--- src/rtl/wishbone_arbiter.sv ---
// wishbone_arbiter
//   Two-primary, one-secondary Wishbone arbiter. The bus is owned by one
//   primary for a whole cyc cycle; ownership is chosen round-robin and held
//   in a registered grant state. Request signals of the owner are forwarded
//   combinationally to the secondary; ack is returned only to the owner and
//   read data is broadcast to both primaries.
//
// Ports
//   clock, reset          : clock, synchronous active-high reset
//   p0_* / p1_*           : primary request (cyc, stb, we, addr, sel, dat_o)
//                           and response (dat_i, ack)
//   s_*                   : forwarded request to the secondary, its dat_i/ack
//   grant                 : one-hot current owner (01 = p0, 10 = p1, 00 = idle)
module wishbone_arbiter #(
  parameter int DATA_SIZE = 32,
  parameter int BYTE_SIZE = 8,
  parameter int ADDR_SIZE = 32,
  localparam int SEL_SIZE = DATA_SIZE / BYTE_SIZE
) (
  input  logic                 clock,
  input  logic                 reset,
  input  logic                 p0_cyc,
  input  logic                 p0_stb,
  input  logic                 p0_we,
  input  logic [ADDR_SIZE-1:0] p0_addr,
  input  logic [SEL_SIZE-1:0]  p0_sel,
  input  logic [DATA_SIZE-1:0] p0_dat_o,
  output logic [DATA_SIZE-1:0] p0_dat_i,
  output logic                 p0_ack,
  input  logic                 p1_cyc,
  input  logic                 p1_stb,
  input  logic                 p1_we,
  input  logic [ADDR_SIZE-1:0] p1_addr,
  input  logic [SEL_SIZE-1:0]  p1_sel,
  input  logic [DATA_SIZE-1:0] p1_dat_o,
  output logic [DATA_SIZE-1:0] p1_dat_i,
  output logic                 p1_ack,
  output logic                 s_cyc,
  output logic                 s_stb,
  output logic                 s_we,
  output logic [ADDR_SIZE-1:0] s_addr,
  output logic [SEL_SIZE-1:0]  s_sel,
  output logic [DATA_SIZE-1:0] s_dat_o,
  input  logic [DATA_SIZE-1:0] s_dat_i,
  input  logic                 s_ack,
  output logic [1:0]           grant
);

  typedef enum logic [1:0] {
    IDLE   = 2'd0,
    GRANT0 = 2'd1,
    GRANT1 = 2'd2
  } state_t;

  state_t state_q, state_d;
  logic   last_q, last_d;   // 0 = p0 granted most recently, 1 = p1

  always_ff @(posedge clock) begin
    if (reset) begin
      state_q <= IDLE;
      last_q  <= 1'b1;      // p0 wins the first tie
    end else begin
      state_q <= state_d;
      last_q  <= last_d;
    end
  end

  always_comb begin
    state_d = state_q;
    case (state_q)
      IDLE: begin
        if (p0_cyc && p1_cyc) state_d = last_q ? GRANT0 : GRANT1;
        else if (p0_cyc)      state_d = GRANT0;
        else if (p1_cyc)      state_d = GRANT1;
      end
      // Owner keeps the bus for its whole cyc; on release hand straight over
      // to a waiting primary so there is no idle bubble between owners.
      GRANT0: if (!p0_cyc) state_d = p1_cyc ? GRANT1 : IDLE;
      GRANT1: if (!p1_cyc) state_d = p0_cyc ? GRANT0 : IDLE;
      default: state_d = IDLE;
    endcase
    // last tracks whichever primary the next state grants
    case (state_d)
      GRANT0:  last_d = 1'b0;
      GRANT1:  last_d = 1'b1;
      default: last_d = last_q;
    endcase
  end

  assign grant = {state_q == GRANT1, state_q == GRANT0};

  // Forwarding uses the current owner's live cyc, so s_cyc drops in the same
  // cycle the owner releases even though the state moves only at the edge.
  always_comb begin
    s_cyc   = 1'b0;
    s_stb   = 1'b0;
    s_we    = 1'b0;
    s_addr  = '0;
    s_sel   = '0;
    s_dat_o = '0;
    case (state_q)
      GRANT0: begin
        s_cyc   = p0_cyc;
        s_stb   = p0_stb;
        s_we    = p0_we;
        s_addr  = p0_addr;
        s_sel   = p0_sel;
        s_dat_o = p0_dat_o;
      end
      GRANT1: begin
        s_cyc   = p1_cyc;
        s_stb   = p1_stb;
        s_we    = p1_we;
        s_addr  = p1_addr;
        s_sel   = p1_sel;
        s_dat_o = p1_dat_o;
      end
      default: ;
    endcase
  end

  // An ack with no owner (idle) reaches nobody.
  assign p0_ack   = s_ack & grant[0];
  assign p1_ack   = s_ack & grant[1];
  assign p0_dat_i = s_dat_i;
  assign p1_dat_i = s_dat_i;

endmodule

--- config.mk ---
export PLATFORM = asap7
export DESIGN_NAME = wishbone_arbiter
export DESIGN_NICKNAME = d
export VERILOG_FILES = /design/src/rtl/wishbone_arbiter.sv
export SDC_FILE = /design/constraint.sdc
export NUM_CORES = 1
export LEC_CHECK = 0
export ABC_CLOCK_PERIOD_IN_PS = 150
export BUFFER_PORTS_ARGS = -buffer_cell BUFx4_ASAP7_75t_R
export CORE_MARGIN = 1.2
export CORE_UTILIZATION = 27
export CORNER = BC
export CTS_BUF_LIST = BUFx16f_ASAP7_75t_R
export DETAILED_ROUTE_END_ITERATION = 8
export PLACE_DENSITY = 0.83
export SLEW_MARGIN = 40
export SYNTH_ARGS = -nofsm -noshare
export SYNTH_HDL_FRONTEND = slang
export SYNTH_SLANG_ARGS = --single-unit
--- constraint.sdc ---
# times in ps, capacitances in fF
create_clock -name clock -period 150 [get_ports clock]
set_input_delay 0 -clock clock [delete_from_list [all_inputs] [get_ports clock]]
set_output_delay 0 -clock clock [all_outputs]
set_load 2 [all_outputs]
* After elaboration in Yosys (flattened, before gate mapping)
Cells that the tools add are included.
Cells by class: equality and inequality tests 4, bitwise operators 2, reductions and logical operators 3, multiplexer cells 16
Operators by type and width (count):
- $pmux W32 S2 | 2
- $mux W2 | 7
- $pmux W1 S2 | 4
- $pmux W4 S2 | 1
- $pmux W2 S3 | 1
- $eq A2 B1 Y1 const B | 2
- $eq A2 B2 Y1 const B | 2
- $and A1 B1 Y1 | 2
- $logic_not A2 Y1 | 1
- $reduce_bool A2 Y1 | 1
- $logic_and A1 B1 Y1 | 1
- $mux W1 | 1
Storage, ports and cells: register bits 3, input bits 177, output and inout bits 139

* Depth between registers and ports, before layout
Gate-level depths: netlist of run 1.
depth after elaboration 6, gate-level depth with buffers 5, depth with buffers taken out 3

* Worst setup path before layout of run 1
Ideal clock, no wire load.
kind register to output, start point register state_q[1], end point output port s_addr[0], data required time 150.0 ps, setup slack 29.0 ps, cell stages (with the launch flop) 5, arrival time 121.0 ps, cells stage by stage DFFHQNx1 INVx2 AND2x4 BUFx3 AO22x2
Between the ends: cells in the longest elaborated chain, start to end 2, elaborated cells on any way between the ends 3
RTL lines:
- start, declared | line 55 | state_t state_q, state_d;
- start signal, assigned | line 63 | state_q <= state_d;
- $eq A2 B2 Y1 or $eq A2 B1 Y1 (tied branches) | line 101 | case (state_q)
- $pmux W32 S2 * | line 101
- end, declared | line 41 | output logic [ADDR_SIZE-1:0] s_addr,
Every way passes the cells marked *; elsewhere a longest branch is shown, timed or not.

* Worst setup path in the final report of run 1
start point register state_q[0], end point output port s_addr[2]
Same word-level chain as after synthesis.

==> results.py, run 1 <==
metrics = {
    "route": {
        "wirelength_mm": 1.01,
        "wl_m4_um": 149,
        "firstDrtPassIters": 4,
        "remaining_drc_errors": 0,
        "detail_route.wl_per_cell_um": 2.58,
        "ant_nets": 0,
        "dr_wl_m3_um": 367,
        "wl_m2_um": 287,
        "via_count": 2526,
        "drt_iter0_markers": 66,
        "via_per_inst": 6.48,
    },
    "timing": {
        "hold_viol_final": 0,
        "max_slew_margin_pct": 89.9,
        "finalSetupViolCount": 71,
        "finClkSkew_ps": 0.554,
        "tightest_slew_ps": 32.4,
        "rsz0062_at_grt": "yes",
        "fmax_mhz": 6150,
        "worst_slack_ps": -12.7,
        "min_period_over_period_pct": 108,
        "slew_viol_final": 0,
        "finalWorstPathRequiredPeriod_ps": 163,
    },
    "worst_setup_path": {
        "arrival_ps": 163,
        "max_stage_delay_ps": 46,
        "critPathBufInv": 3,
        "crit_type": "reg -> out",
        "cp_max_fo": 14,
        "critPathTopFamily": "flip-flops",
        "slowest_stage": "DFFHQNx1",
        "cp.required_ps": 150,
        "start_kind": "register",
        "cp-end-kind": "output port",
        "crit_chain": "INVx3 > AND2x6 > BUFx6f > AO22x2 > BUFx4",
    },
    "pwr": {
        "clockPowerShare_pct": 29.5,
        "switching_share_pct": 25.2,
        "power_mw": 0.731,
        "p_seq_share_pct": 5.0,
        "leakage_nw": 32.3,
        "combPwrFrac_pct": 65.4,
        "vdd_ir_drop_max_uv": 7100,
        "intPower_mw": 0.546,
        "p_sw_mw": 0.184,
        "p_per_area_mw_per_mm2": 17200,
    },
    "finish": {
        "drive_gt1_share_pct": 95.5,
        "fin_nets": 508,
        "area_growth_syn_to_layout_pct": 118,
        "n_antenna_cell": 0,
        "nFillCells": 305,
        "fin_cells": 390,
    },
    "clock_network": {
        "cts_tree": "done",
        "numCtsBuffers": 3,
        "clock_latency_ps": 27,
        "clock-sinks": 3,
        "h-tree-depth": 1,
        "clockBufferDepth": 2,
        "clkSlewWorstSetupHoldPaths_ps": 5,
        "clockRootBuffer": "BUFx16f",
    },
    "global_routing": {
        "globalRouteTotalUtil_pct": 9.56,
        "grt_overflow": 0,
        "grt_pass1_wl_mm": 1.43,
        "grt_max_degree": 30,
        "grt_pass1_vias": 2531,
    },
    "logic_synthesis": {
        "yosys_warnings": 1,
        "netlist-cell-type-count": 21,
        "ys_seq_elements": 3,
        "ys.flop_type": "DFFHQNx1",
        "synthSimpleGateAreaFrac_pct": 4.79,
        "ys_seq_area_share_pct": 4.49,
        "synth_compound_area_share_pct": 55.8,
        "synth_area_um2": 19.5,
        "synthAdderAreaFrac_pct": 0,
        "syn_inst": 171,
        "synth-xor-area-share_pct": 0,
        "syn_area_per_cell_um2": 0.114,
        "async_flop_share_pct": 0,
        "synth_fp_nets": 348,
        "synth_comb_area_leader": "compound AO/OA/AOI/OAI gates",
    },
    "die": {
        "die_y_um": 10.9,
        "initial_core_util_pct": 28.6,
        "die-area_um2": 119,
        "rows": 30,
        "ios": 316,
        "die-width_um": 10.9,
        "core_region_area_um2": 68.2,
    },
    "placed_design": {
        "place.gp.congestion": 0.569,
        "numPortBuffers": 219,
        "dp_hpwl_um": 872,
        "dp.cells": 383,
    },
    "min_path": {
        "worstHoldPathType": "in -> out",
    },
    "status": {
        "status": "finished, violations left",
        "violations": "setup timing",
    },
    "flow_run": {
        "drv_cap": 0,
    },
}
==> final cells by class <==
class                   count  area [um^2]  share of cell area, %
well taps                  60         1.75                   4.13
clock buffers               3        0.962                   2.27
inverters                   4        0.219                  0.516
repair buffers            234         26.8                   63.1
clock inverters             1       0.0437                  0.103
multi-input cells          85         11.8                   27.8
flip-flops and latches      3        0.875                   2.06
==> repair_timing <==
| action | in CTS | in global routing |
|---|---|---|
| endpoints found under the hold margin | 1 | 0 |
| cloned | 0 | 1 |
| setup buffers | 0 | 1 |
| gates resized for setup | 29 | 76 |
| hold buffers | 1 | 0 |
| pin swaps | 0 | 1 |
| endpoints found under the setup margin | 71 | 71 |
==> worst reg2reg max path, stage by stage (launching register included) <==
cell and delay (ps):
DFFHQNx1 45, BUFx3 23, NAND2x1 10, AO32x1 24, AND2x2 17
==> cell families (layout without fill, tap and decap cells) <==
kind of cell           count (synthesis)  in the layout
AND/OR/NAND/NOR                        9              9
flip-flops                             3              3
AO/OA/AOI/OAI                         76             76
buffers and inverters                 83            242
==> worst paths after layout <==
path,to,slack [ps],cells after the start,from
setup reg to reg,state_q[0],21,4,state_q[0]
setup / recovery,s_addr[2],-13,5,state_q[0]
hold reg to reg,last_q,51,2,last_q
hold / removal,p1_dat_i[19],0.06,0,s_dat_i[19]
==> layer usage <==
layer / part of all wire (%) / vias up / GRT usage (%)
M1: - / 899 / -
M2: 28 / 1113 / 17.1
M3: 36 / 265 / 14.5
M4: 15 / 200 / 6.02
M5: 17 / 49 / 8.98
M6: 2.7 / 0 / 2.55
M7: 0 / - / 0
==> state kept, by name (all words and copies together) (netlist names) <==
signal and flops:
state_q 2, last_q 1
==> cell usage after synthesis (2+ instances only) <==
cell type	count	share of area (%)
DFFHQNx1	3	4.5
OA21x2	2	1.0
AO22x2	69	52
BUFx2	64	24
NOR2x1	2	0.90
AND2x2	2	0.90
BUFx3	6	2.7
AO22x1	2	1.3
BUFx6f	7	5.2
INVx1	2	0.45
AND3x1	2	0.90
==> power groups by stage <==
stage | registers (mW) | clock network [mW] | logic [mW]
after detailed placement | 0.0373 | 0 | 0.428
after global routing | 0.0371 | 0.220 | 0.493
after CTS | 0.0369 | 0.217 | 0.443
after global placement | 0.0372 | 0 | 0.426
after floorplan | 0.0367 | 0 | 0.229
final | 0.0369 | 0.216 | 0.478
==> placed cells by master (no fill, tap or decap) <==
| cell | n |
|---|---|
| BUFx4f | 1 |
| BUFx16f | 3 |
| INVx3 | 1 |
| AO22x1 | 2 |
| BUFx12f | 4 |
| OA21x2 | 2 |
| NAND2x1 | 1 |
| AND2x6 | 1 |
| DFFHQNx1 | 3 |
| AND3x1 | 2 |
| INVx1 | 3 |
| BUFx2 | 1 |
| AO22x2 | 69 |
| NOR2x1 | 2 |
| OA211x2 | 1 |
| BUFx4 | 170 |
| INVx2 | 1 |
| AO32x1 | 1 |
| AND2x2 | 2 |
| AND2x4 | 1 |
| BUFx3 | 5 |
| BUFx6f | 53 |
| OAI21x1 | 1 |
==> through the flow <==
stage	utilization [%]	setup WS (ps)	setup TNS [ps]	hold slack (ps)	area [um^2]
CTS	59.0	-12.9	-720	0.0597	40.3
global route	62.2	-17.9	-854	0.0693	42.4
floorplan	-	29.0	0	2.93	19.5
detailed placement	56.4	14.2	0	0.0597	38.5
global placement	56.4	15.5	0	0.0597	38.5
finish	62.2	-12.7	-532	0.0607	42.4
No activity file was read; power rests on OpenSTA's default activity.
==> run 2, diff against run 1 <==
RECOVER_POWER = 100   (was unset)
==> run 2 against run 1 <==
Effect of this change: the run still ends with setup timing unresolved; critical path type unchanged; wire length unchanged; sequential power about the same; sequential share of layout area about the same; via count unchanged; hold slack unchanged; register-to-register slack about the same; critical path depth unchanged.
==> results.py, run 2 (synthesized netlist as in run 1, its figures left out) <==
metrics = {
    "status": {
        "status": "finished, violations left",
        "violations": "setup timing",
    },
    "worst_setup_path": {
        "crit_type": "reg -> out",
        "reg2reg_slack_ps": 21,
        "start_kind": "register",
        "cp.required_ps": 150,
        "arrival_ps": 163,
        "cp-end-kind": "output port",
        "cp_max_fo": 14,
    },
    "route": {
        "drt_iter0_markers": 66,
        "firstDrtPassIters": 4,
        "wirelength_mm": 1.01,
        "wl_m4_um": 149,
        "ant_nets": 0,
        "via_per_inst": 6.48,
        "wl_m2_um": 287,
        "detail_route.wl_per_cell_um": 2.58,
        "dr_wl_m3_um": 367,
        "via_count": 2526,
        "remaining_drc_errors": 0,
    },
    "die": {
        "rows": 30,
        "initial_core_util_pct": 28.6,
        "die-area_um2": 119,
        "ios": 316,
        "die-width_um": 10.9,
        "die_y_um": 10.9,
        "core_region_area_um2": 68.2,
    },
    "clock_network": {
        "clock_latency_ps": 27,
        "numCtsBuffers": 3,
        "clock-sinks": 3,
        "clockBufferDepth": 2,
        "h-tree-depth": 1,
        "clkSlewWorstSetupHoldPaths_ps": 5,
        "cts_tree": "done",
        "clockRootBuffer": "BUFx16f",
    },
    "pwr": {
        "vdd_ir_drop_max_uv": 7100,
        "switching_share_pct": 25.2,
        "p_per_area_mw_per_mm2": 17200,
        "leakage_nw": 32.3,
        "intPower_mw": 0.546,
        "p_seq_share_pct": 5.1,
        "clockPowerShare_pct": 29.5,
        "combPwrFrac_pct": 65.4,
        "p_sw_mw": 0.184,
    },
    "finish": {
        "multi_input_area_um2": 11.8,
        "top_register": "state_q",
        "layout_common_cells": "BUFx4, AO22x2, BUFx6f",
        "drive_gt1_share_pct": 95.5,
        "layout_commonest_cell": "BUFx4",
        "largest_reg_flops": 2,
        "area_growth_syn_to_layout_pct": 118,
        "n_antenna_cell": 0,
        "seq_area_um2": 0.875,
        "fin_nets": 508,
        "fin_cells": 390,
        "final_core_utilization_pct": 62.1,
        "largestRegisters": "state_q: 2 flops, last_q: 1 flops",
        "nFillCells": 306,
    },
    "timing": {
        "tightest_slew_ps": 32.4,
        "slew_viol_final": 0,
        "fin_tns_setup_ps": -523,
        "finalWorstPathRequiredPeriod_ps": 163,
        "rsz0062_at_grt": "yes",
        "hold_viol_final": 0,
        "min_period_over_period_pct": 108,
        "worst_slack_ps": -12.7,
        "finClkSkew_ps": 0.554,
        "fmax_mhz": 6150,
        "max_slew_margin_pct": 89.9,
        "finalSetupViolCount": 71,
    },
    "global_routing": {
        "grt_overflow": 0,
        "grt_pass1_vias": 2531,
        "grt_max_degree": 30,
        "globalRouteTotalUtil_pct": 9.56,
        "grt_pass1_wl_mm": 1.43,
    },
    "placed_design": {
        "place.gp.congestion": 0.569,
        "pre_cts_ws_ps": 14.2,
        "dp.cells": 383,
        "dp_hpwl_um": 872,
        "numPortBuffers": 219,
    },
    "flow_run": {
        "drv_cap": 0,
    },
    "min_path": {
        "worstHoldPathType": "in -> out",
    },
}
-- run 2: area by class of cell --
| class | count | area share, % |
|---|---|---|
| Sequential cell | 3 | 2.06 |
| Multi-Input combinational cell | 85 | 27.9 |
| Tap cell | 60 | 4.13 |
| Inverter | 4 | 0.516 |
| Timing Repair Buffer | 234 | 63.1 |
| Clock buffer | 3 | 2.27 |
| Clock inverter | 1 | 0.103 |
-- run 2: metrics by stage --
step           area [um^2]  power, mW  hold slack, ps
3_3_place_gp          38.5      0.463          0.0597
5_1_grt               42.4      0.750          0.0693
3_5_place_dp          38.5      0.465          0.0597
4_1_cts               40.3      0.697          0.0597
6_report              42.4      0.730          0.0607
2_1_floorplan         19.5      0.266            2.93
-- run 2: metal layers --
metal | global-route usage, % | vias to the layer above | share of wire, %
M5 | 8.98 | 49 | 17
M2 | 17.1 | 1113 | 28
M7 | 0 | - | 0
M4 | 6.02 | 200 | 15
M3 | 14.5 | 265 | 36
M6 | 2.55 | 0 | 2.7
M1 | - | 899 | -
-- run 2: worst max-delay path: stages (launching register included) --
cell and delay (ps):
DFFHQNx1 46, INVx3 8, AND2x6 21, BUFx6f 18, AO22x2 21, BUFx4 19
-- run 2: final timing paths --
check / startpoint / endpoint / depth (start not counted)
min: s_dat_i[19] / p1_dat_i[19] / 0
max: state_q[0] / s_addr[2] / 5
max reg2reg: state_q[0] / state_q[0] / 4
min reg2reg: last_q / last_q / 2
-- run 2: what timing repair did --
item / in CTS / in global routing
gates resized for setup: 29 / 76
pin swaps: 0 / 1
gates cloned: 0 / 1
setup buffers: 0 / 1
hold buffers: 1 / 0
endpoints found under the hold margin: 1 / 0
setup endpoints to repair: 71 / 71
-- run 2: power groups by stage --
| stage | sequential (mW) | combinational (mW) | clock [mW] |
|---|---|---|---|
| after floorplan | 0.0367 | 0.229 | 0 |
| after global placement | 0.0372 | 0.426 | 0 |
| after detailed placement | 0.0373 | 0.428 | 0 |
| after CTS | 0.0369 | 0.443 | 0.217 |
| after global routing | 0.0371 | 0.493 | 0.220 |
| final | 0.0369 | 0.478 | 0.216 |
==> run 3, diff against run 2 <==
CORE_UTILIZATION = 25   (was 27)
PLACE_DENSITY = 0.78   (was 0.83)
==> run 3 against run 2 <==
Effect of this change: the flow still finishes with violations (setup timing); global-route usage down 1.1 points; clock-buffer cell count unchanged; sequential power up 1%; clock power about the same; first-iteration DRC count down 83%; combinational power up 10%; maximum frequency up 0.20%; critical path depth unchanged.
==> results.py, run 3 (synthesized netlist as in run 1, its figures left out) <==
metrics = {
    "clock_network": {
        "clock_latency_ps": 26,
        "cts_tree": "done",
        "clockRootBuffer": "BUFx16f",
        "h-tree-depth": 1,
        "clockBufferDepth": 2,
        "numCtsBuffers": 3,
        "clkSlewWorstSetupHoldPaths_ps": 5,
        "clock-sinks": 3,
    },
    "finish": {
        "layout_common_cells": "BUFx4, BUFx6f, AO22x2",
        "multi_input_area_um2": 12.0,
        "final_core_utilization_pct": 60.2,
        "drive_gt1_share_pct": 96.2,
        "top_register": "state_q",
        "seq_area_um2": 0.889,
        "fin_nets": 520,
        "largest_reg_flops": 2,
        "n_antenna_cell": 0,
        "largestRegisters": "state_q: 2 flops, last_q: 1 flops",
        "layout_commonest_cell": "BUFx4",
        "area_growth_syn_to_layout_pct": 133,
        "nFillCells": 355,
    },
    "route": {
        "firstDrtPassIters": 3,
        "remaining_drc_errors": 0,
        "wirelength_mm": 1.01,
        "via_count": 2530,
        "detail_route.wl_per_cell_um": 2.48,
        "ant_nets": 0,
        "via_per_inst": 6.23,
        "drt_iter0_markers": 11,
    },
    "global_routing": {
        "grt_pass1_wl_mm": 1.34,
        "grt_pass1_vias": 2581,
        "grt_overflow": 0,
        "grt_max_degree": 28,
        "globalRouteTotalUtil_pct": 8.42,
    },
    "flow_run": {
        "drv_cap": 0,
    },
    "min_path": {
        "worstHoldPathType": "in -> out",
    },
    "die": {
        "rows": 32,
        "die-width_um": 11.2,
        "initial_core_util_pct": 25.8,
        "core_region_area_um2": 75.6,
        "ios": 316,
        "die-area_um2": 126,
        "die_y_um": 11.2,
    },
    "timing": {
        "fin_tns_setup_ps": -611,
        "worst_slack_ps": -12.4,
        "fmax_mhz": 6160,
        "rsz0062_at_grt": "yes",
        "finClkSkew_ps": 0.543,
        "finalWorstPathRequiredPeriod_ps": 162,
        "hold_ws_ps": 0.0607,
        "hold_viol_final": 0,
        "tightest_slew_ps": 28.2,
        "min_period_over_period_pct": 108,
        "finalSetupViolCount": 71,
        "max_slew_margin_pct": 91.2,
        "slew_viol_final": 0,
    },
    "placed_design": {
        "place.gp.congestion": 0.618,
        "dp_hpwl_um": 815,
        "numPortBuffers": 219,
        "pre_cts_ws_ps": 9.86,
    },
    "worst_setup_path": {
        "critPathBufInv": 3,
        "cp.required_ps": 150,
        "slowest_stage": "DFFHQNx1",
        "cp-end-kind": "output port",
        "arrival_ps": 162,
        "cp_max_fo": 15,
        "max_stage_delay_ps": 38,
        "crit_chain": "BUFx3 > AND2x6 > BUFx12f > AO22x2 > BUFx6f",
        "critPathTopFamily": "buffers and inverters",
        "start_kind": "register",
        "crit_type": "reg -> out",
    },
    "status": {
        "violations": "setup timing",
        "status": "finished, violations left",
    },
    "pwr": {
        "vdd_ir_drop_max_uv": 5310,
        "leakage_nw": 36.4,
        "power_mw": 0.779,
        "p_per_area_mw_per_mm2": 17100,
    },
}
run 3: worst reg2reg max path: cells and delay by family, from the launching register on:
kind,cells,stage delay (ps)
buf+inv,3,44
flops,1,38
compound gates,2,36
simple gates,1,15
run 3: area by class of cell:
class	instances	area share (%)
clock buffer	3	2.11
clock inverter	1	0.0961
inverter	4	0.481
multi-input combinational	86	26.4
sequential	3	1.95
tap	64	4.10
timing repair buffer	245	64.9
run 3: final timing paths:
| check | end | slack [ps] | depth (start not counted) | start |
|---|---|---|---|---|
| max reg2reg | last_q | 6 | 6 | state_q[1] |
| min | p0_dat_i[2] | 0.06 | 0 | s_dat_i[2] |
| min reg2reg | last_q | 51 | 2 | last_q |
| max | s_dat_o[24] | -12 | 5 | state_q[1] |
run 3: per-stage QoR:
| stage | area (um^2) | cells |
|---|---|---|
| after CTS | 42.5 | 395 |
| after global routing | 45.5 | 406 |
| after global placement | 38.5 | 387 |
| after floorplan | 19.5 | 171 |
| final | 45.5 | 406 |
| after detailed placement | 38.5 | 387 |
run 3: where the power goes:
part / total, mW / internal, mW / switching [mW]
registers: 0.0373 / 0.0341 / 0.00320
logic: 0.526 / 0.365 / 0.161
clock network: 0.216 / 0.183 / 0.0336
total: 0.779 / 0.581 / 0.198
run 3: layer usage:
| metal | vias to the layer above | wire length (um) | GRT usage, % | share of wire [%] |
|---|---|---|---|---|
| M6 | 0 | 12 | 1.29 | 1.2 |
| M2 | 1150 | 334 | 16.6 | 33 |
| M1 | 924 | - | - | - |
| M4 | 164 | 163 | 5.59 | 16 |
| M5 | 37 | 113 | 5.52 | 11 |
| M7 | - | 0 | 0 | 0 |
| M3 | 255 | 382 | 13.5 | 38 |
run 3: timing repair:
action | 4_1_cts | 5_1_grt
hold endpoints to repair | 1 | 0
endpoints found under the setup margin | 72 | 71
hold buffers | 1 | 0
setup buffers | 3 | 3
gates cloned | 0 | 8
pin swaps | 0 | 2
resized for setup | 107 | 66
